$ cat config.mk
export PLATFORM = ihp-sg13g2
export DESIGN_NAME = period_meter
export DESIGN_NICKNAME = d
export VERILOG_FILES = /design/src/rtl/period_meter.sv
export SDC_FILE = /design/constraint.sdc
export NUM_CORES = 1
export LEC_CHECK = 0
export ABC_AREA = 1
export BUFFER_PORTS_ARGS = -buffer_cell sg13g2_buf_2
export CORE_AREA = 18 18 81 84
export DETAILED_ROUTE_END_ITERATION = 7
export DIE_AREA = 0 0 99 102
export GPL_ROUTABILITY_DRIVEN = 0
export SYNTH_ARGS = -nofsm -noshare
export SYNTH_HDL_FRONTEND = slang
export SYNTH_SLANG_ARGS = --single-unit
$ cat constraint.sdc
create_clock -name clk -period 2.15 [get_ports clk]
set_input_delay 0.3225 -clock clk [delete_from_list [all_inputs] [get_ports clk]]
set_output_delay 0.3225 -clock clk [all_outputs]
set_load 0.02 [all_outputs]
$ cat src/rtl/period_meter.sv
// period_meter: measures the interval, in clk cycles, between successive
// single-cycle tick pulses while enable is high.
//
// Optional feature: define PERIOD_METER_LOCK_EN to build the lock detector,
// which raises 'locked' when two consecutive measured periods are equal.
// Without the macro 'locked' is tied low and no history/compare logic exists.
//
// The counter saturates at its maximum; an interval longer than that raises
// the sticky 'overflow' flag and parks the FSM in OVF until the next tick,
// which only restarts measurement (the overflowed interval is never reported).
module period_meter #(
    parameter int N = 4
) (
    input  logic         clk,
    input  logic         n_reset,
    input  logic         enable,
    input  logic         tick,
    input  logic         clr,
    output logic [N-1:0] period,
    output logic         period_vld,
    output logic         overflow,
    output logic         locked
);

    localparam logic [N-1:0] CNT_MAX = '1;
    localparam logic [N-1:0] CNT_ONE = N'(1);

    typedef enum logic [1:0] {
        IDLE = 2'd0,
        MEAS = 2'd1,
        OVF  = 2'd2
    } state_t;

    state_t       state_reg;
    state_t       state_next;

    logic [N-1:0] cnt_reg;
    logic [N-1:0] cnt_next;
    logic [N-1:0] period_reg;
    logic [N-1:0] period_next;
    logic         period_vld_reg;
    logic         period_vld_next;
    logic         overflow_reg;
    logic         overflow_next;

    // A tick that closes a valid interval: the only event that updates period.
    logic         measure_done;
    // An enabled cycle without tick while the count is already saturated.
    logic         count_exhausted;

    assign measure_done    = enable && tick && (state_reg == MEAS);
    assign count_exhausted = enable && !tick && (state_reg == MEAS) && (cnt_reg == CNT_MAX);

    // State register: asynchronous reset returns to IDLE.
    always_ff @(posedge clk or negedge n_reset) begin
        if (!n_reset) begin
            state_reg <= IDLE;
        end else begin
            state_reg <= state_next;
        end
    end

    // Next-state logic: clr dominates, then nothing moves unless enable is high.
    always_comb begin
        state_next = state_reg;
        if (clr) begin
            state_next = IDLE;
        end else if (enable) begin
            unique case (state_reg)
                IDLE: begin
                    if (tick) begin
                        state_next = MEAS;
                    end
                end
                MEAS: begin
                    if (count_exhausted) begin
                        state_next = OVF;
                    end
                end
                OVF: begin
                    if (tick) begin
                        state_next = MEAS;
                    end
                end
                default: state_next = IDLE;
            endcase
        end
    end

    // Datapath next values: interval counter, reported period, pulse and flag.
    always_comb begin
        cnt_next        = cnt_reg;
        period_next     = period_reg;
        period_vld_next = 1'b0;
        overflow_next   = overflow_reg;
        if (clr) begin
            cnt_next      = '0;
            period_next   = '0;
            overflow_next = 1'b0;
        end else if (enable) begin
            unique case (state_reg)
                IDLE: begin
                    if (tick) begin
                        cnt_next = CNT_ONE;
                    end
                end
                MEAS: begin
                    if (tick) begin
                        period_next     = cnt_reg;
                        period_vld_next = 1'b1;
                        cnt_next        = CNT_ONE;
                    end else if (cnt_reg == CNT_MAX) begin
                        // Saturate rather than wrap; the interval is lost.
                        overflow_next = 1'b1;
                    end else begin
                        cnt_next = cnt_reg + CNT_ONE;
                    end
                end
                OVF: begin
                    // Restart counting only; the old period stays visible.
                    if (tick) begin
                        cnt_next = CNT_ONE;
                    end
                end
                default: begin
                    cnt_next = '0;
                end
            endcase
        end
    end

    // Datapath registers with asynchronous reset.
    always_ff @(posedge clk or negedge n_reset) begin
        if (!n_reset) begin
            cnt_reg        <= '0;
            period_reg     <= '0;
            period_vld_reg <= 1'b0;
            overflow_reg   <= 1'b0;
        end else begin
            cnt_reg        <= cnt_next;
            period_reg     <= period_next;
            period_vld_reg <= period_vld_next;
            overflow_reg   <= overflow_next;
        end
    end

    assign period     = period_reg;
    assign period_vld = period_vld_reg;
    assign overflow   = overflow_reg;

`ifdef PERIOD_METER_LOCK_EN
    // have_prev_reg marks that period_reg holds a real measurement made since
    // the last return to IDLE, so the reset value 0 is never compared against.
    logic have_prev_reg;
    logic have_prev_next;
    logic locked_reg;
    logic locked_next;

    // Lock decision: compare each new period with the one it replaces.
    always_comb begin
        have_prev_next = have_prev_reg;
        locked_next    = locked_reg;
        if (clr) begin
            have_prev_next = 1'b0;
            locked_next    = 1'b0;
        end else if (measure_done) begin
            locked_next    = have_prev_reg && (cnt_reg == period_reg);
            have_prev_next = 1'b1;
        end else if (count_exhausted) begin
            locked_next = 1'b0;
        end
    end

    // Lock history registers with asynchronous reset.
    always_ff @(posedge clk or negedge n_reset) begin
        if (!n_reset) begin
            have_prev_reg <= 1'b0;
            locked_reg    <= 1'b0;
        end else begin
            have_prev_reg <= have_prev_next;
            locked_reg    <= locked_next;
        end
    end

    assign locked = locked_reg;
`else
    assign locked = 1'b0;
`endif

endmodule

; After elaboration in Yosys (flattened, before gate mapping)
; Cells that the tools add are included.
[word_totals]
reg_bits = 12
input_bits = 5
output_inout_bits = 7
word_cells = 51
[op_classes]
n_addsub = 1
eq_ne = 7
muxes = 24
n_reduce_logical = 14
[op_table]
columns = cell, n
row1 = two-way mux 4 bit, 9
row2 = two-way mux 1 bit, 9
row3 = AND reduction 3 bit, 3
row4 = two-way mux 2 bit, 4
row5 = one-hot mux 4 bit (2 select lines), 1
row6 = nonzero test 2 bit, 4
row7 = adder 4 x 1 -> 4 bit (second input constant), 1
row8 = equality test 4 bit (second input constant), 1
row9 = != test 4 bit (second input constant), 1
row10 = one-hot mux 2 bit (2 select lines), 1
row11 = AND reduction 4 bit, 1
row12 = logical AND 1 bit, 3
row13 = != test 3 x 1 -> 1 bit (second input constant), 1
row14 = != test 3 bit (second input constant), 1
row15 = equality test 2 x 1 -> 1 bit (second input constant), 1
row16 = equality test 2 bit (second input constant), 1
row17 = logical NOT 2 bit, 1
row18 = != test 2 x 1 -> 1 bit (second input constant), 1
row19 = OR reduction 2 bit, 1
row20 = logical NOT 1 bit, 1

; Depth between registers and ports, before layout
; Gate-level depths: netlist of run 1.
[depth]
depth_word = 8
ltp_mapped = 8
ltp_nobuf = 8

; Least setup slack after synthesis of run 1
; No wires, ideal clock.
[synth_path]
path_kind = input-to-reg
from = input enable
to = register cnt_reg[0]
setup_time_ns = 0.128
arrival_ns = 0.800
required_ns = 2.022
slack_ns = 1.222
path_stages = 5
path_buffers = 0
cell_sequence = nand2_1 > nand3_1 > nand2_1 > nand2_2 > o21ai_1
[synth_via]
elab_chain_cells = 2
[synth_lines]
columns = item, line_no
row1 = start: declaration, 16  ; input logic enable,
row2 = nonzero test 2 bit (no line), --
row3 = AND reduction 3 bit (no line), --
row4 = end signal: assignment, 140  ; cnt_reg <= cnt_next;
row5 = end: declaration, 37  ; logic [N-1:0] cnt_reg;
; Every way passes these cells.
; A chain may end at the register's enable or synchronous reset.

; Final worst setup path of run 1
[layout_path]
from = input clr
to = register cnt_reg[0]
[layout_via]
elab_chain_cells = 2
word_cells_on_any_way = 5
classes_between = 2 x eq/ne / 1 x mux / 2 x reduce/logical
[layout_lines]
columns = item, line_no
row1 = start: declaration, 18  ; input logic clr,
row2 = "!= test 4 bit (no line), or another cell as far along", --
row3 = AND reduction 3 bit (no line), --
; Parallel ways exist; a longest one is shown, timed or not.

==> impl_metrics.json, run 1 <==
{
  "drv_fanout": 0,
  "syn_area_per_cell_um2": 14.7,
  "synth-seq-cells": 12,
  "worst_slack_ns": 1.19,
  "critical_path_class": "in -> reg",
  "rsz0062_at_grt": "no",
  "cp-start-kind": "input pin",
  "pre_cts_ws_ns": 1.05,
  "grt_pass1_wl_mm": 2.56,
  "cts.clk_slew.worst_paths_ns": 0.06,
  "layout.nets": 94,
  "die_h_um": 102,
  "max-cap-violations": 0,
  "finalWirelength_mm": 1.66,
  "grtUsagemetal3": 0.0342,
  "grt_overflow": 0,
  "core_region_area_mm2": 0.00401,
  "cts_tree": "done",
  "cts_root_buf": "buf_2",
  "busiest_layer": "Metal2",
  "relSlewSlack": 0.892,
  "cts_resized": 0,
  "synth_cells": 74,
  "via_per_inst": 5.41,
  "timing.hold.ws_ns": 0.300,
  "post-route-min-period_ns": 0.957,
  "grt_max_degree": 9,
  "leakagePower_uw": 0.178,
  "insertion_delay_ns": 0.16,
  "grt_antenna_before_repair": 0,
  "hp-class": "reg -> reg",
  "setup_viol": 0,
  "cts_sinks": 12,
  "antenna_cells": 0,
  "drt_pass1_iterations": 4,
  "start_util": 0.271,
  "postCtsHoldBufs": 0,
  "path_max_fanout": 7,
  "place_area_mm2": 0.00118,
  "finClkSkew_ns": 0.00278,
  "slew_violations": 0,
  "port_buffers": 10,
  "post_route_cells_drive_above_1_share": 0.218,
  "die_w_um": 99,
  "crit_arrival_ns": 0.99,
  "dieArea_mm2": 0.0101,
  "hold_viol": 0,
  "fin_util": 0.300,
  "worst_pin_slew_ns": 0.272,
  "ys_warn_count": 1,
  "design_area_mm2": 0.00120,
  "n_tap_cell": 0,
  "drt-wirelength-per-cell_um": 19.1,
  "num_vias": 471,
  "grt_util_metal2": 0.0625,
  "cts_max_level": 1,
  "first_global_vias": 474,
  "route.detailed.drc": 0,
  "irDropWorstVdd_mv": 1.77,
  "cts_buffers": 3,
  "area_growth_pct": 10.9,
  "grt_usage": 0.0235,
  "fmax_ghz": 1.04,
  "netlist_area_mm2": 0.00109,
  "clockBufferDepth": 2,
  "use_metal4": 0,
  "postCtsSetupBuffers": 0,
  "nFillCells": 276,
  "cp.required_ns": 2.19,
  "syn_nets": 79,
  "yosysUniqueCellTypes": 16,
  "io_pins": 12,
  "dp_hpwl_mm": 1.37,
  "p_per_area_mw_per_mm2": 387,
  "timing.final.crit_share": 0.445,
  "drt_iter0_drc": 34,
  "drtAntennaViolNets": 0,
  "status": "complete, no violations",
  "setup_tns_ns": 0,
  "ys_seq_area_frac": 0.541,
  "num_rows": 17,
  "end_kind": "flip-flop"
}
==> area by class of cell <==
cell class / instances / area [um2] / share of cell area
clock buffers: 3 / 27.2 / 0.0226
inverters: 11 / 70.8 / 0.0587
multi-input cells: 49 / 414 / 0.343
flip-flops and latches: 12 / 588 / 0.488
tie cells: 1 / 7.26 / 0.00602
repair buffers: 11 / 98.0 / 0.0813
==> cell usage in the layout (no fill, tap or decap) <==
cell | netlist | layout
inv_1 | 9 | 9
a21oi_1 | 1 | 1
dfrbpq_1 | 12 | 12
tielo | 1 | 1
nand2_1 | 18 | 18
nor2_1 | 8 | 8
xnor2_1 | 1 | 1
nand3_1 | 3 | 3
o21ai_1 | 9 | 9
nand2_2 | 4 | 4
buf_1 | 1 | 1
a22oi_1 | 2 | 2
inv_4 | 2 | 2
buf_2 | 0 | 13
nor2b_1 | 1 | 1
nor3_1 | 1 | 1
nand2b_1 | 1 | 1
==> report_power, final <==
part	switching [uW]	internal [uW]	total, uW
Combinational	39.9	22.6	62.6
Clock	38.8	27.8	66.8
Sequential	10.9	326	337
Total	89.6	377	466
==> cell families after synthesis <==
group | after synthesis | share of synthesized area
buffers and inverters | 12 | 0.0718
AOI/OAI and AO/OA | 12 | 0.103
and+or+nand+nor | 36 | 0.264
xor gates and xnor gates | 1 | 0.0134
other | 1 | 0.00668
DFF | 12 | 0.541
==> cells in the mapped netlist <==
cell	instances	area share
nand2_1	18	0.12
dfrbpq_1	12	0.54
inv_1	9	0.045
o21ai_1	9	0.075
nor2_1	8	0.053
nand2_2	4	0.040
nand3_1	3	0.025
a22oi_1	2	0.020
inv_4	2	0.020
a21oi_1	1	0.0083
buf_1	1	0.0067
nand2b_1	1	0.0083
nor2b_1	1	0.0083
nor3_1	1	0.0083
tielo	1	0.0067
xnor2_1	1	0.013
==> worst max-delay path, cell delays in order <==
cell	delay (ns)
buf_2	0.09
inv_4	0.03
nand3_1	0.24
nand2_1	0.14
nand2_2	0.09
o21ai_1	0.08
==> final timing paths <==
kind,startpoint,end,slack [ns],cells past startpoint
max in group asynchronous,n_reset,period[1]$_DFFE_PN0P_,1.50,2
worst max-delay path,clr,cnt_reg[0]$_DFFE_PN0P_,1.19,6
worst min register to register,overflow$_DFFE_PN0P_,overflow$_DFFE_PN0P_,0.30,2
worst max register to register,state_reg[0]$_DFFE_PN0P_,cnt_reg[0]$_DFFE_PN0P_,1.20,5
min in group asynchronous,n_reset,period[3]$_DFFE_PN0P_,0.36,1
worst min-delay path,overflow$_DFFE_PN0P_,overflow$_DFFE_PN0P_,0.30,2
==> per-layer routing <==
metal | up-vias | routed length, um
Metal5 | - | 0
Metal4 | 0 | 29
Metal3 | 4 | 753
Metal2 | 199 | 879
Metal1 | 268 | -
==> per-stage QoR <==
step	total power, uW	instances
CTS	469	87
detailed placement	405	84
finish	466	87
global placement	403	84
floorplan	385	74
global route	485	87
Note: power is estimated with default switching activity, not from simulation.
==> run 2: changes to the inputs <==
--- a/config.mk
+++ b/config.mk
@@ -5,7 +5,7 @@
 export SDC_FILE = /design/constraint.sdc
 export NUM_CORES = 1
 export LEC_CHECK = 0
-export ABC_AREA = 1
+export ABC_AREA = 0
 export BUFFER_PORTS_ARGS = -buffer_cell sg13g2_buf_2
 export CORE_AREA = 18 18 81 84
 export DETAILED_ROUTE_END_ITERATION = 7
==> constraint.sdc (replaced) <==
create_clock -name clk -period 0.84 [get_ports clk]
set_input_delay 0.126 -clock clk [delete_from_list [all_inputs] [get_ports clk]]
set_output_delay 0.126 -clock clk [all_outputs]
set_load 0.02 [all_outputs]
==> impl_metrics.json, run 2 <==
{
  "status": "finished, violations left",
  "violations": "setup timing",
  "ff2ff_path_depth": 4,
  "area_growth_pct": 28.1,
  "dp_hpwl_mm": 1.65,
  "yosysTopAreaCellShare": 0.545,
  "yosysUniqueCellTypes": 21,
  "route.detailed.drc": 0,
  "final_cell_mix": "buf_2, buf_1, dfrbpq_1",
  "post_route_cells_drive_above_1_share": 0.257,
  "via_per_inst": 5.69,
  "post-route-min-period_ns": 0.906,
  "grt_pass1_wl_mm": 3.41,
  "critical_path_class": "reg -> reg",
  "ys_warn_count": 1,
  "grt_overflow": 0,
  "p_per_area_mw_per_mm2": 771,
  "crit_family": "simple AND/OR/NAND/NOR gates",
  "finClkSkew_ns": 0.00808,
  "nFillCells": 279,
  "relSlewSlack": 0.935,
  "clockBufferDepth": 2,
  "syn_nets": 72,
  "cts_root_buf": "buf_2",
  "fmax_ghz": 1.10,
  "port_buffers": 10,
  "postCtsHoldBufs": 0,
  "dp.cells": 96,
  "io_pins": 12,
  "crit_arrival_ns": 0.93,
  "rsz0062_at_grt": "yes",
  "cp_cell_sequence": "nand2b_2 -> or4_1 -> a21o_1 -> a221oi_1",
  "timing.final.crit_share": 1.08,
  "worst_slack_ns": -0.0661,
  "antenna_cells": 0,
  "num_vias": 575,
  "metal3_length_um": 978,
  "place_area_mm2": 0.00132,
  "r2r_slack_ns": -0.07,
  "yosysMostFrequentCell": "dfrbpq_1",
  "drt_pass1_iterations": 4,
  "synthTopCellsByArea": "dfrbpq_1, a21oi_1, o21ai_1",
  "wl_metal2_mm": 1.09,
  "syn_area_per_cell_um2": 16.1,
  "drtAntennaViolNets": 0,
  "synth-seq-cells": 12,
  "first_global_vias": 607,
  "dr_wl_metal4_um": 16,
  "cts_max_level": 1,
  "hold_viol": 0,
  "drv_fanout": 0,
  "ys_seq_area_frac": 0.545,
  "synth_cells": 67,
  "cts_tree": "done",
  "max_stage_delay_ns": 0.23,
  "design_area_mm2": 0.00138,
  "start_util": 0.269,
  "num_rows": 17,
  "leakagePower_uw": 0.166,
  "cts_sinks": 12,
  "irDropWorstVdd_mv": 3.26,
  "synth_top_cell_by_area": "dfrbpq_1",
  "netlist_area_mm2": 0.00108,
  "fin_util": 0.345,
  "dieArea_mm2": 0.0101,
  "reg2reg_to": "cnt_reg[1]$_DFFE_PN0P_",
  "grt_antenna_before_repair": 0,
  "setup_viol": 4,
  "synth_flop_cell": "dfrbpq_1",
  "cp-start-kind": "flip-flop",
  "slew_violations": 0,
  "path_max_fanout": 2,
  "die_h_um": 102,
  "grt_max_degree": 9,
  "worst_pin_slew_ns": 0.163,
  "die_w_um": 99,
  "cp.required_ns": 0.87,
  "crit_buf_inv": 0,
  "critPathSlowestCell": "or4_1",
  "end_kind": "flip-flop",
  "finalWirelength_mm": 2.08,
  "grt_usage": 0.0307,
  "drt-wirelength-per-cell_um": 20.6,
  "layout.nets": 108,
  "reg2reg_from": "state_reg[1]$_DFFE_PN0P_",
  "max-cap-violations": 0,
  "hp-class": "in -> async",
  "core_region_area_mm2": 0.00401,
  "n_tap_cell": 0,
  "final_cells": 101,
  "synth_commonest_cells": "dfrbpq_1, a21oi_1, nand2_1, o21ai_1, inv_1",
  "drt_iter0_drc": 41,
  "cts_buffers": 3,
  "insertion_delay_ns": 0.17,
  "cts.clk_slew.worst_paths_ns": 0.07
}
[run 2: cell type report]
type / count / area [um2] / share of cell area
Sequential cell: 12 / 590 / 0.427
Multi-Input combinational cell: 45 / 454 / 0.328
Timing Repair Buffer: 33 / 267 / 0.193
Inverter: 7 / 38.1 / 0.0276
Clock buffer: 3 / 27.2 / 0.0197
Tie cell: 1 / 7.26 / 0.00525
[run 2: cells by family (layout without fill, tap and decap cells)]
group / count (synthesis) / after routing / share of synthesized area
compound gates: 22 / 22 / 0.198
other cells: 1 / 1 / 0.00672
flops: 12 / 12 / 0.545
simple gates: 22 / 22 / 0.185
mux: 1 / 1 / 0.0168
buf+inv: 9 / 43 / 0.0487
[run 2: worst register-to-register path, delay by kind of cell (launching register included)]
kind | cells | stage delay [ns]
simple gates | 2 | 0.34
compound gates | 2 | 0.24
flops | 1 | 0.19
[run 2: metal layers]
layer | vias to the layer above | global-route usage | share of wire
Metal5 | - | 0 | 0
Metal4 | 0 | 0 | 0.0077
Metal3 | 8 | 0.0513 | 0.47
Metal2 | 264 | 0.0733 | 0.52
Metal1 | 303 | - | -
[run 2: worst max-delay path by stage]
| stage | startpoint | to | slack (ns) | cells past startpoint |
|---|---|---|---|---|
| after floorplan | state_reg[0]$_DFFE_PN0P_ | cnt_reg[1]$_DFFE_PN0P_ | -0.08 | 4 |
| after global placement | cnt_reg[2]$_DFFE_PN0P_ | cnt_reg[1]$_DFFE_PN0P_ | -0.05 | 4 |
| after detailed placement | cnt_reg[2]$_DFFE_PN0P_ | cnt_reg[1]$_DFFE_PN0P_ | -0.05 | 4 |
| after CTS | state_reg[1]$_DFFE_PN0P_ | cnt_reg[1]$_DFFE_PN0P_ | -0.06 | 4 |
| after global routing | state_reg[1]$_DFFE_PN0P_ | cnt_reg[1]$_DFFE_PN0P_ | -0.12 | 4 |
| final | state_reg[1]$_DFFE_PN0P_ | cnt_reg[1]$_DFFE_PN0P_ | -0.07 | 4 |
[run 2: report_power, final]
part	switching [uW]	internal, uW
clock network	113	71.6
registers	4.98	781
logic	59.8	35.4
total	178	888
[run 2: per-stage QoR]
step	hold slack, ns	setup slack [ns]	power (uW)	setup TNS [ns]
6_report	0.163	-0.0661	1070	-0.169
3_3_place_gp	0.281	-0.0469	886	-0.0843
3_5_place_dp	0.288	-0.0458	888	-0.0907
4_1_cts	0.160	-0.0627	1060	-0.107
2_1_floorplan	0.212	-0.0762	840	-0.0819
5_1_grt	0.156	-0.117	1100	-0.412
[run 2: what timing repair did]
action                     4_1_cts  5_1_grt
resized for setup                2        3
pin swaps                        2        5
setup buffers                    1        1
setup endpoints to repair        5       10
==> run 3: changes to the inputs <==
==> constraint.sdc (replaced) <==
create_clock -name clk -period 1.1 [get_ports clk]
set_input_delay 0.165 -clock clk [delete_from_list [all_inputs] [get_ports clk]]
set_output_delay 0.165 -clock clk [all_outputs]
set_load 0.02 [all_outputs]
==> impl_metrics.json, run 3 (synthesis gave the netlist of run 2 again) <==
{
  "postCtsSetupBuffers": 0,
  "crit_arrival_ns": 1.02,
  "core_region_area_mm2": 0.00401,
  "setup_viol": 0,
  "finClkSkew_ns": 0.00345,
  "path_max_fanout": 4,
  "rsz0062_at_grt": "no",
  "dieArea_mm2": 0.0101,
  "antenna_cells": 0,
  "post_route_cells_drive_above_1_share": 0.195,
  "drv_fanout": 0,
  "dp_hpwl_mm": 1.45,
  "p_per_area_mw_per_mm2": 655,
  "timing.hold.ws_ns": 0.152,
  "setup_tns_ns": 0,
  "insertion_delay_ns": 0.17,
  "critical_path_class": "reg -> reg",
  "cts_root_buf": "buf_2",
  "irDropWorstVdd_mv": 2.00,
  "num_vias": 465,
  "max-cap-violations": 0,
  "cts_buffers": 3,
  "layout_commonest_cell": "buf_2",
  "end_kind": "flip-flop",
  "worst_pin_slew_ns": 0.267,
  "port_buffers": 10,
  "cp-start-kind": "flip-flop",
  "hold_viol": 0,
  "status": "complete, no violations",
  "drt_iter0_drc": 38,
  "n_tap_cell": 0,
  "drt-wirelength-per-cell_um": 21.7,
  "relSlewSlack": 0.893,
  "reg2reg_from": "state_reg[1]$_DFFE_PN0P_",
  "first_global_vias": 496,
  "grt_pass1_wl_mm": 2.90,
  "via_per_inst": 5.67,
  "fin_total_pwr_uw": 794,
  "clockBufferDepth": 2,
  "cts.clk_slew.worst_paths_ns": 0.07,
  "fmax_ghz": 1.01,
  "die_w_um": 99,
  "cts_sinks": 12,
  "postCtsHoldBufs": 0,
  "drtAntennaViolNets": 0,
  "critPathSlowestCell": "or4_1",
  "finalWirelength_mm": 1.78,
  "hp-class": "in -> reg",
  "route.detailed.drc": 0,
  "num_rows": 17,
  "timing.final.crit_share": 0.897,
  "cts_tree": "done",
  "final_cells": 82,
  "slew_violations": 0,
  "leakagePower_uw": 0.175,
  "area_growth_pct": 12.3,
  "layout.nets": 89,
  "max_stage_delay_ns": 0.25,
  "cts_resized": 0,
  "cp.required_ns": 1.13,
  "crit_path_start": "state_reg[1]$_DFFE_PN0P_",
  "io_pins": 12,
  "dp.cells": 79,
  "drt_pass1_iterations": 2,
  "final_cell_mix": "buf_2, dfrbpq_1, a21oi_1, nand2_1, o21ai_1",
  "grt_antenna_before_repair": 0,
  "grt_usage": 0.0269,
  "grt_max_degree": 9,
  "grt_overflow": 0,
  "nFillCells": 287,
  "min_from": "clr",
  "cp_cell_sequence": "nand2b_2 -> or4_1 -> a21o_1 -> a221oi_1",
  "post-route-min-period_ns": 0.986,
  "start_util": 0.269,
  "die_h_um": 102,
  "cts_max_level": 1
}
==> run 3: cell count changes in the layout (fill, tap and decap cells not counted) <==
cell	previous run	this run
a21oi_1	8	10
nor2_2	2	1
nor3_2	1	0
buf_2	18	13
dfrbpq_2	1	0
a21oi_2	2	0
dfrbpq_1	11	12
nor3_1	1	2
buf_1	18	4
nor2_1	1	2
==> run 3: worst max-delay path, delay by kind of cell (launching register included) <==
| kind | cells | cell delay (ns) |
|---|---|---|
| compound gates | 2 | 0.24 |
| flops | 1 | 0.22 |
| simple gates | 2 | 0.39 |
==> run 3: per-layer routing <==
layer   wire length, um  global-route usage  vias to the layer above
Metal4                0                   0                        0
Metal2              935              0.0658                      199
Metal3              840              0.0438                        0
Metal5                0                   0                        -
Metal1                -                   -                      266
==> run 3: area by class of cell <==
| cell class | instances | area, um2 | share of cell area |
|---|---|---|---|
| Clock buffer | 3 | 27.2 | 0.0225 |
| Inverter | 7 | 38.1 | 0.0314 |
| Multi-Input combinational cell | 45 | 432 | 0.356 |
| Sequential cell | 12 | 588 | 0.485 |
| Tie cell | 1 | 7.26 | 0.00599 |
| Timing Repair Buffer | 14 | 120 | 0.0988 |
==> run 3: where the power goes <==
group | internal, uW | switching [uW] | total (uW)
Combinational | 16.5 | 35.8 | 52.3
Clock | 54.6 | 84.5 | 139
Sequential | 596 | 6.47 | 602
==> run 3: worst paths after layout <==
| check | to | slack, ns | cells after the start |
|---|---|---|---|
| setup / recovery | cnt_reg[1]$_DFFE_PN0P_ | 0.11 | 4 |
| hold / removal | cnt_reg[1]$_DFFE_PN0P_ | 0.15 | 2 |
| setup reg to reg | cnt_reg[1]$_DFFE_PN0P_ | 0.11 | 4 |
| hold reg to reg | overflow$_DFFE_PN0P_ | 0.30 | 2 |
| max in group asynchronous | cnt_reg[3]$_DFFE_PN0P_ | 0.61 | 2 |
| min in group asynchronous | overflow$_DFFE_PN0P_ | 0.20 | 1 |
==> run 3: stage by stage <==
step           worst slack (ns)  area [um2]  utilization
6_report                  0.114        1210        0.302
5_1_grt                 0.00189        1210        0.302
4_1_cts                   0.102        1210        0.302
3_5_place_dp              0.130        1180        0.295
3_3_place_gp              0.110        1180        0.295
2_1_floorplan             0.184        1080            -
